[config.mk]
export PLATFORM = ihp-sg13g2
export DESIGN_NAME = bist_hold_timer
export DESIGN_NICKNAME = d
export VERILOG_FILES = /design/src/rtl/bist_pkg.sv /design/src/rtl/bist_hold_timer.sv
export SDC_FILE = /design/constraint.sdc
export NUM_CORES = 1
export LEC_CHECK = 0
export BUFFER_PORTS_ARGS = -buffer_cell sg13g2_buf_2
export CAP_MARGIN = 40
export CORE_AREA = 24 24 87 90
export CTS_BUF_LIST = sg13g2_buf_8
export CTS_CLUSTER_SIZE = 6
export DETAILED_ROUTE_END_ITERATION = 8
export DIE_AREA = 0 0 111 114
export GPL_TIMING_DRIVEN = 1
export PLACE_DENSITY_LB_ADDON = 0.12
export SETUP_SLACK_MARGIN = 0.02
export SLEW_MARGIN = 20
export SYNTH_ARGS = -nofsm -noshare
export SYNTH_HDL_FRONTEND = slang
export SYNTH_SLANG_ARGS = --single-unit
[constraint.sdc]
create_clock -name clk -period 0.8 [get_ports clk]
set_input_delay 0.08 -clock clk [delete_from_list [all_inputs] [get_ports clk]]
set_output_delay 0.08 -clock clk [all_outputs]
set_load 0.005 [all_outputs]
[src/rtl/bist_pkg.sv]
// Shared constants for the 3-input BIST checker: state encoding, pattern space
// and the expected-response function of the device under test.
package bist_pkg;

   localparam int unsigned NUM_PATTERNS = 8;
   localparam int unsigned PAT_W        = 3;
   localparam int unsigned ERR_W        = 4;

   localparam logic [1:0] ST_IDLE  = 2'd0;
   localparam logic [1:0] ST_APPLY = 2'd1;
   localparam logic [1:0] ST_DONE  = 2'd2;

   // Golden response: high only for pattern 110.
   function automatic logic expected_d(input logic [PAT_W-1:0] pat);
      return pat[2] & pat[1] & ~pat[0];
   endfunction

endpackage

[src/rtl/bist_hold_timer.sv]
// Per-pattern hold counter: flags the settle sample point and the last hold
// cycle of each pattern while the checker is running.
module bist_hold_timer
   import bist_pkg::*;
#(
   parameter int unsigned HOLD_CYCLES   = 5,
   parameter int unsigned SETTLE_CYCLES = 2
) (
   input  logic clk,
   input  logic reset,
   input  logic clear,
   input  logic run,
   output logic sample_now,
   output logic pattern_end
);

   localparam int unsigned CNT_W = 4;

   logic [CNT_W-1:0] cnt_q;
   logic [CNT_W-1:0] cnt_d;

   assign sample_now  = run && (cnt_q == CNT_W'(SETTLE_CYCLES));
   assign pattern_end = run && (cnt_q == CNT_W'(HOLD_CYCLES - 1));

   always_comb begin
      cnt_d = cnt_q;
      if (clear) begin
         cnt_d = '0;
      end else if (run) begin
         cnt_d = pattern_end ? '0 : cnt_q + 1'b1;
      end
   end

   always_ff @(posedge clk) begin
      if (reset) begin
         cnt_q <= '0;
      end else begin
         cnt_q <= cnt_d;
      end
   end

endmodule

==> impl_metrics.env, run 1 <==
export IMPL_status="finished, final reports clean"
export IMPL_ant_nets=0
export IMPL_use_metal4=0
export IMPL_final_core_util=0.141
export IMPL_crit_path_start="cnt_q[2]$_SDFFE_PP0P_"
export IMPL_drv_fanout=0
export IMPL_hold_path_startpoint="clear"
export IMPL_viasPerCell=5.03
export IMPL_vias=176
export IMPL_crit_chain="nand3b_1 > nor2_1 > buf_2"
export IMPL_setup_violations=0
export IMPL_grt_use_total=0.0105
export IMPL_tns_ns=0
export IMPL_hold_viol=0
export IMPL_rsz0062_at_grt="false"
export IMPL_holdBufCountCts=0
export IMPL_post_route_drc_count=0
export IMPL_clkTransAtPathRegs_ns=0.02
export IMPL_wl_per_cell_um=20.3
export IMPL_start_util=0.101
export IMPL_min_period_ns=0.735
export IMPL_fin_hold_ws_ns=0.169
export IMPL_yosysSeqAreaShare=0.512
export IMPL_rows=16
export IMPL_critPathRequiredTime_ns=0.72
export IMPL_power_leakage_nw=205
export IMPL_grt_pass1_wl_mm=1.11
export IMPL_timing_final_crit_share=0.919
export IMPL_fin_area_sq_um=537
export IMPL_critPathArrivalTime_ns=0.66
export IMPL_final_common_cell="buf_2"
export IMPL_yosysUniqueCellTypes=13
export IMPL_n_tap_cell=0
export IMPL_overflow=0
export IMPL_fmax_ghz=1.36
export IMPL_numCtsBuffers=3
export IMPL_top_register="cnt_q"
export IMPL_mostFrequentLayoutCells="buf_2, nor2_1, tiehi"
export IMPL_h_tree_depth=1
export IMPL_yosysWarnings=1
export IMPL_busiest_layer="Metal2"
export IMPL_p_per_area_nw_per_um2=1200
export IMPL_crit_fanout=4
export IMPL_clk_latency_ns=0.12
export IMPL_antenna_found_initial=0
export IMPL_die_y_um=114
export IMPL_areaGrowthSynthToFinish_pct=40.3
export IMPL_pre_cts_ws_ns=0.128
export IMPL_tightest_slew_ns=0.124
export IMPL_placed_area_sq_um=450
export IMPL_cpLargestDelayFamily="simple AND/OR/NAND/NOR gates"
export IMPL_io_buffers=5
export IMPL_syn_area_sq_um=383
export IMPL_io_pins=6
export IMPL_largest_reg_flops=4
export IMPL_drive_above_1_share=0.286
export IMPL_cp_end_kind="output pin"
export IMPL_path_class="reg2out"
export IMPL_use_metal2=0.0239
export IMPL_crit_buf_inv=1
export IMPL_final_max_slew_viol_count=0
export IMPL_vdd_drop_max_mv=4.04
export IMPL_start_kind="register"
export IMPL_drt_pass1_iter_count=4
export IMPL_finalWeightedCongestion=0.482
export IMPL_reg_top3="cnt_q x4"
export IMPL_fin_ws_ns=0.0649
export IMPL_stdcell_count=35
export IMPL_r2r_start="cnt_q[0]$_SDFFE_PP0P_"
export IMPL_dieArea_sq_um=12700
export IMPL_slowest_stage="dfrbpq_1"
export IMPL_grt_pass1_vias=180
export IMPL_postSynthAreaPerCell_sq_um=16.6
export IMPL_fin_nets=41
export IMPL_coreArea_sq_um=3800
export IMPL_netlist_instances=23
export IMPL_drtIter0Drc=30
export IMPL_grt_max_degree=7
export IMPL_synth_seq_cells=4
export IMPL_placed_cells=31
export IMPL_ctsLongestPathBuffers=2
export IMPL_hold_path_class="in2reg"
export IMPL_maxSlewHeadroom=0.950
export IMPL_cts_tree="done"
export IMPL_antennaDiodeCount=0
export IMPL_finalClockSkew_ns=0.000169
export IMPL_numClockSinks=4
export IMPL_fp_dieW_um=111
export IMPL_use_metal3=0.0188
export IMPL_total_power_mw=0.643
export IMPL_root_buffer="buf_8"
export IMPL_routed_wl_um=709
export IMPL_drv_cap=0
export IMPL_max_stage_delay_ns=0.22
## synth_stat cells
| library cell | count | area share |
|---|---|---|
| and2_1 | 2 | 0.047 |
| dfrbpq_1 | 4 | 0.51 |
| nand2_1 | 2 | 0.038 |
| nand3_1 | 1 | 0.024 |
| nand3b_1 | 1 | 0.033 |
| nand4_1 | 1 | 0.028 |
| nor2_1 | 4 | 0.076 |
| nor3_1 | 1 | 0.024 |
| o21ai_1 | 1 | 0.024 |
| or2_1 | 1 | 0.024 |
| tiehi | 1 | 0.019 |
| xnor2_1 | 3 | 0.11 |
| xor2_1 | 1 | 0.038 |
## power breakdown
part	internal (mW)	total, mW	switching (mW)
clock network	0.274	0.343	0.0693
logic	0.00961	0.0205	0.0108
registers	0.277	0.279	0.00266
total	0.560	0.643	0.0828
## layout make-up
class                   instances  area [sq um]
fillers                       293          3270
clock buffers                   3          70.8
tie cells                       4          29.0
repair buffers                  6          52.6
multi-input cells              18           187
flip-flops and latches          4           198
## worst paths after layout
path                      endpoint  slack [ns]  cells past startpoint
min reg2reg  cnt_q[0]$_SDFFE_PP0P_        0.33                      2
min          cnt_q[1]$_SDFFE_PP0P_        0.17                      3
max                    pattern_end        0.06                      3
max reg2reg  cnt_q[2]$_SDFFE_PP0P_        0.09                      4
## worst register-to-register path, stage by stage, from the launching register on
cell      delay [ns]
dfrbpq_2        0.19
or2_1           0.14
buf_1           0.08
o21ai_1         0.12
nor2_1          0.06
## cell families (layout without fill, tap and decap cells)
logic type                count (synthesis)  count (layout)  share of synthesized area
AOI/OAI and AO/OA                         1               1                     0.0237
xor gates and xnor gates                  4               4                      0.152
buffers and inverters                     0               9                          0
DFF                                       4               4                      0.512
other                                     1               4                     0.0190
and+or+nand+nor                          13              13                      0.294
## layer usage
metal   share of wire  vias up  wire, um
Metal5              0        -         0
Metal4         0.0014        0         1
Metal3           0.58        2       413
Metal2           0.41       76       293
Metal1              -       98         -
## repair_timing
item                                    CTS  global route
gates resized for setup                   0             2
endpoints found under the setup margin    0             1
setup buffers                             0             1
endpoints found under the hold margin     0             0
No activity file was read; power rests on OpenSTA's default activity.
==> run 2: changes to the inputs <==
--- a/config.mk
+++ b/config.mk
@@ -7,13 +7,14 @@
 export LEC_CHECK = 0
 export BUFFER_PORTS_ARGS = -buffer_cell sg13g2_buf_2
 export CAP_MARGIN = 40
-export CORE_AREA = 24 24 87 90
+export CORE_AREA = 20 20 83 86
 export CTS_BUF_LIST = sg13g2_buf_8
 export CTS_CLUSTER_SIZE = 6
 export DETAILED_ROUTE_END_ITERATION = 8
-export DIE_AREA = 0 0 111 114
+export DIE_AREA = 0 0 103 106
 export GPL_TIMING_DRIVEN = 1
 export PLACE_DENSITY_LB_ADDON = 0.12
+export RECOVER_POWER = 100
 export SETUP_SLACK_MARGIN = 0.02
 export SLEW_MARGIN = 20
 export SYNTH_ARGS = -nofsm -noshare
==> run 2 against run 1 <==
Die area shrank 14%. Clock power about the same. Design area fell by 2.0%. Sequential power about the same. Global-route usage barely moved. First-iteration DRC count fell by 73%. Core utilization is 0.18 points lower. Critical path depth stayed put. Count of clock-buffer cells in the layout stayed put. Hold slack better by 0.012 ns. Non-clock buffer count decreased by 1. Critical endpoint is now sample_now.
==> impl_metrics.env, run 2 (synthesis gave the netlist of run 1 again) <==
export IMPL_status="finished, final reports clean"
export IMPL_dieArea_sq_um=10900
export IMPL_largest_reg_flops=4
export IMPL_holdBufCountCts=0
export IMPL_cpLargestDelayFamily="simple AND/OR/NAND/NOR gates"
export IMPL_io_pins=6
export IMPL_stdcell_count=34
export IMPL_tightest_slew_ns=0.146
export IMPL_cts_resized_gates=0
export IMPL_wl_per_cell_um=18.8
export IMPL_crit_fanout=5
export IMPL_tns_ns=0
export IMPL_drv_cap=0
export IMPL_dp_hpwl_um=528
export IMPL_cp_end_kind="output pin"
export IMPL_grt_use_total=0.0109
export IMPL_power_leakage_nw=204
export IMPL_final_max_slew_viol_count=0
export IMPL_crit_buf_inv=1
export IMPL_numCtsBuffers=3
export IMPL_numClockSinks=4
export IMPL_clk_latency_ns=0.12
export IMPL_maxSlewHeadroom=0.942
export IMPL_drt_pass1_iter_count=2
export IMPL_grt_pass1_vias=177
export IMPL_hold_viol=0
export IMPL_critPathArrivalTime_ns=0.63
export IMPL_antennaDiodeCount=0
export IMPL_fp_dieW_um=103
export IMPL_grt_max_degree=7
export IMPL_start_kind="register"
export IMPL_root_buffer="buf_8"
export IMPL_postCtsSetupBuffers=0
export IMPL_rows=16
export IMPL_overflow=0
export IMPL_post_route_drc_count=0
export IMPL_cts_tree="done"
export IMPL_ctsLongestPathBuffers=2
export IMPL_areaGrowthSynthToFinish_pct=37.4
export IMPL_io_buffers=5
export IMPL_clkTransAtPathRegs_ns=0.02
export IMPL_timing_final_crit_share=0.889
export IMPL_viasPerCell=4.85
export IMPL_mostFrequentLayoutCells="nor2_1, tiehi"
export IMPL_placed_cells=31
export IMPL_h_tree_depth=1
export IMPL_critPathRequiredTime_ns=0.72
export IMPL_ant_nets=0
export IMPL_finalClockSkew_ns=0.000570
export IMPL_p_per_area_nw_per_um2=1220
export IMPL_min_period_ns=0.711
export IMPL_slowest_stage="dfrbpq_2"
export IMPL_drv_fanout=0
export IMPL_fin_nets=40
export IMPL_hold_path_class="in2reg"
export IMPL_path_class="reg2out"
export IMPL_setup_violations=0
export IMPL_top_register="cnt_q"
export IMPL_vdd_drop_max_mv=1.81
export IMPL_rsz0062_at_grt="false"
export IMPL_start_util=0.101
export IMPL_fmax_ghz=1.41
export IMPL_ff2ff_setup_slack_ns=0.13
export IMPL_die_y_um=106
export IMPL_n_tap_cell=0
export IMPL_drive_above_1_share=0.235
export IMPL_vias=165
export IMPL_finalWeightedCongestion=0.483
export IMPL_crit_chain="or2_1 > nor3_2 > buf_1"
export IMPL_routed_wl_um=638
export IMPL_antenna_found_initial=0
export IMPL_grt_pass1_wl_mm=1.07
export IMPL_coreArea_sq_um=3770
export IMPL_max_stage_delay_ns=0.19
export IMPL_drtIter0Drc=8
export IMPL_reg_top3="cnt_q x4"
==> run 2: cell types whose count changed in the layout (fill, tap and decap cells not counted) <==
cell   delta
buf_2     -2
buf_1     +1
==> run 2: layout make-up <==
type,count,area (sq um)
Tie cell,4,29.0
Multi-Input combinational cell,18,187
Fill cell,288,3250
Timing Repair Buffer,5,41.7
Sequential cell,4,198
Clock buffer,3,70.8
==> run 2: path summary, 6_finish.rpt <==
check                        start                    end  depth (start not counted)
max          cnt_q[0]$_SDFFE_PP0P_             sample_now                          3
min                          clear  cnt_q[1]$_SDFFE_PP0P_                          3
max reg2reg  cnt_q[1]$_SDFFE_PP0P_  cnt_q[3]$_SDFFE_PP0P_                          3
min reg2reg  cnt_q[0]$_SDFFE_PP0P_  cnt_q[0]$_SDFFE_PP0P_                          2
==> run 2: power by group <==
group          internal, mW  switching [mW]
combinational       0.00884          0.0104
clock                 0.274          0.0669
sequential            0.277         0.00261
==> run 2: metal layers <==
layer,wire length (um),vias up,track usage
Metal2,287,65,0.0225
Metal1,-,98,-
Metal3,337,2,0.0211
Metal5,0,-,0
Metal4,12,0,0
==> run 2: per-stage QoR <==
stage	power [mW]	hold slack, ns	utilization	area [sq um]	setup WS [ns]
4_1_cts	0.642	0.186	0.138	521	0.0359
3_3_place_gp	0.299	0.306	0.119	450	0.104
6_report	0.639	0.181	0.139	526	0.0885
5_1_grt	0.657	0.202	0.139	526	0.0286
2_1_floorplan	0.290	0.202	-	405	0.170
3_5_place_dp	0.299	0.308	0.119	450	0.127
==> run 2: tightest hold or removal path, cell delays in order <==
cell and delay [ns]:
buf_2 0.05, nor2_1 0.06, and2_1 0.07
==> run 3: changes to the inputs <==
--- a/config.mk
+++ b/config.mk
@@ -5,6 +5,7 @@
 export SDC_FILE = /design/constraint.sdc
 export NUM_CORES = 1
 export LEC_CHECK = 0
+export ABC_AREA = 1
 export BUFFER_PORTS_ARGS = -buffer_cell sg13g2_buf_2
 export CAP_MARGIN = 40
 export CORE_AREA = 20 20 83 86
@@ -15,6 +16,7 @@
 export GPL_TIMING_DRIVEN = 1
 export PLACE_DENSITY_LB_ADDON = 0.12
 export RECOVER_POWER = 100
+export REMOVE_ABC_BUFFERS = 1
 export SETUP_SLACK_MARGIN = 0.02
 export SLEW_MARGIN = 20
 export SYNTH_ARGS = -nofsm -noshare
==> run 3 against run 2 <==
Clock skew decreased by 0.00052 ns. Critical endpoint unchanged. Largest cell class unchanged. Critical path type unchanged. Count of clock-buffer cells in the layout did not move. Combinational power is 6% lower.
==> impl_metrics.env, run 3 <==
export IMPL_mostFrequentLayoutCells="nor2_1, inv_1, nand2_1, tiehi, buf_2"
export IMPL_top_register="cnt_q"
export IMPL_synth_flop_cell="dfrbpq_1"
export IMPL_grt_pass1_wl_mm=1.32
export IMPL_rows=16
export IMPL_min_period_ns=0.714
export IMPL_path_class="reg2out"
export IMPL_fmax_ghz=1.40
export IMPL_timing_final_crit_share=0.893
export IMPL_post_route_drc_count=0
export IMPL_h_tree_depth=1
export IMPL_hold_viol=0
export IMPL_hold_depth=4
export IMPL_finalClockSkew_ns=0.0000531
export IMPL_crit_fanout=5
export IMPL_yosysWarnings=1
export IMPL_n_tap_cell=0
export IMPL_grt_pass1_vias=205
export IMPL_p_per_area_nw_per_um2=1150
export IMPL_drv_fanout=0
export IMPL_clk_latency_ns=0.12
export IMPL_wl_per_cell_um=18.7
export IMPL_vias=189
export IMPL_synth_top_area_share=0.472
export IMPL_routed_wl_um=822
export IMPL_setup_violations=0
export IMPL_fp_dieW_um=103
export IMPL_hold_path_startpoint="clear"
export IMPL_drive_above_1_share=0.227
export IMPL_total_power_mw=0.649
export IMPL_vdd_drop_max_mv=1.78
export IMPL_drtIter0Drc=6
export IMPL_yosysSeqAreaShare=0.472
export IMPL_io_pins=6
export IMPL_r2r_start="cnt_q[0]$_SDFFE_PP0P_"
export IMPL_root_buffer="buf_8"
export IMPL_grt_max_degree=6
export IMPL_antennaDiodeCount=0
export IMPL_antenna_found_initial=0
export IMPL_reg_top3="cnt_q x4"
export IMPL_io_buffers=5
export IMPL_ys_top_cells_by_count="nor2_1, inv_1, dfrbpq_1, nand2_1"
export IMPL_syn_area_sq_um=415
export IMPL_synth_area_leaders="dfrbpq_1, nor2_1, nand2_1, inv_1, nand3_1"
export IMPL_start_kind="register"
export IMPL_power_leakage_nw=201
export IMPL_numCtsBuffers=3
export IMPL_holdBufCountCts=0
export IMPL_final_max_slew_viol_count=0
export IMPL_min_to="cnt_q[3]$_SDFFE_PP0P_"
export IMPL_synth_seq_cells=4
export IMPL_critPathRequiredTime_ns=0.72
export IMPL_yosys_cell_count_top_type="nor2_1"
export IMPL_cts_tree="done"
export IMPL_dieArea_sq_um=10900
export IMPL_start_util=0.110
export IMPL_numClockSinks=4
export IMPL_die_y_um=106
export IMPL_clkTransAtPathRegs_ns=0.02
export IMPL_status="finished, final reports clean"
export IMPL_yosysUniqueCellTypes=14
export IMPL_wl_metal2_um=451
export IMPL_largest_reg_flops=4
export IMPL_fin_area_sq_um=564
export IMPL_ctsLongestPathBuffers=2
export IMPL_wl_metal4_um=0
export IMPL_coreArea_sq_um=3770
export IMPL_synth_top_area_cell="dfrbpq_1"
export IMPL_overflow=0
export IMPL_wl_metal3_um=371
export IMPL_netlist_instances=31
export IMPL_grt_use_total=0.0128
export IMPL_drv_cap=0
export IMPL_r2r_cells=5
export IMPL_r2r_end="cnt_q[0]$_SDFFE_PP0P_"
export IMPL_rsz0062_at_grt="false"
export IMPL_viasPerCell=4.30
export IMPL_areaGrowthSynthToFinish_pct=35.8
export IMPL_fin_nets=50
export IMPL_cp_end_kind="output pin"
export IMPL_final_common_cell="nor2_1"
export IMPL_finalWeightedCongestion=0.458
export IMPL_hold_path_class="in2reg"
export IMPL_fillers=288
export IMPL_ant_nets=0
export IMPL_tns_ns=0
export IMPL_maxSlewHeadroom=0.947
export IMPL_critPathArrivalTime_ns=0.63
export IMPL_placed_area_sq_um=483
export IMPL_maxUsedRoutingLayer="Metal3"
export IMPL_tightest_slew_ns=0.134
export IMPL_postSynthAreaPerCell_sq_um=13.4
export IMPL_ff2ff_setup_slack_ns=0.12
export IMPL_placed_cells=39
export IMPL_drt_pass1_iter_count=3
export IMPL_stdcell_count=44
==> run 3: worst max-delay path: stages (launching register included) <==
cell	delay (ns)
dfrbpq_2	0.20
nor2_1	0.08
and4_1	0.16
buf_2	0.08
==> run 3: logic make-up (layout without fill, tap and decap cells) <==
family,Yosys count,in the layout,share of synthesized area
AO/OA/AOI/OAI,1,1,0.0218
XOR/XNOR,1,1,0.0349
buffers and inverters,6,16,0.0830
flip-flops,4,4,0.472
other,1,4,0.0175
AND/OR/NAND/NOR,18,18,0.371
==> run 3: area by class of cell <==
class,instances,area [sq um],area share
sequential,4,198,0.350
multi-input combinational,20,174,0.309
clock buffer,3,70.8,0.125
timing repair buffer,7,58.1,0.103
inverter,6,34.5,0.0611
tie,4,29.0,0.0514
==> run 3: repair_timing <==
item | CTS | global route
setup buffers | 0 | 2
gates resized for setup | 0 | 2
setup endpoints to repair | 0 | 2
==> run 3: per-stage QoR <==
step,utilization,worst slack [ns],hold slack (ns)
final,0.150,0.0856,0.170
after global routing,0.150,0.0207,0.194
after CTS,0.147,0.0469,0.174
after detailed placement,0.128,0.144,0.300
after global placement,0.128,0.126,0.308
after floorplan,-,0.234,0.203
==> run 3: worst max path at each step <==
stage / from / endpoint / slack (ns)
2_1_floorplan: cnt_q[0]$_SDFFE_PP0P_ / cnt_q[2]$_SDFFE_PP0P_ / 0.23
3_3_place_gp: cnt_q[0]$_SDFFE_PP0P_ / cnt_q[2]$_SDFFE_PP0P_ / 0.13
3_5_place_dp: cnt_q[0]$_SDFFE_PP0P_ / cnt_q[2]$_SDFFE_PP0P_ / 0.14
4_1_cts: cnt_q[0]$_SDFFE_PP0P_ / pattern_end / 0.05
5_1_grt: cnt_q[0]$_SDFFE_PP0P_ / pattern_end / 0.02
6_report: cnt_q[0]$_SDFFE_PP0P_ / sample_now / 0.09
==> run 3: layer usage <==
metal | GRT usage | vias up
Metal1 | - | 121
Metal2 | 0.0345 | 68
Metal3 | 0.0191 | 0
Metal4 | 0 | 0
Metal5 | 0 | -
==> run 3: report_power, final <==
group	internal, mW	switching (mW)
combinational	0.00809	0.0100
clock	0.274	0.0774
sequential	0.276	0.00268
total	0.559	0.0901
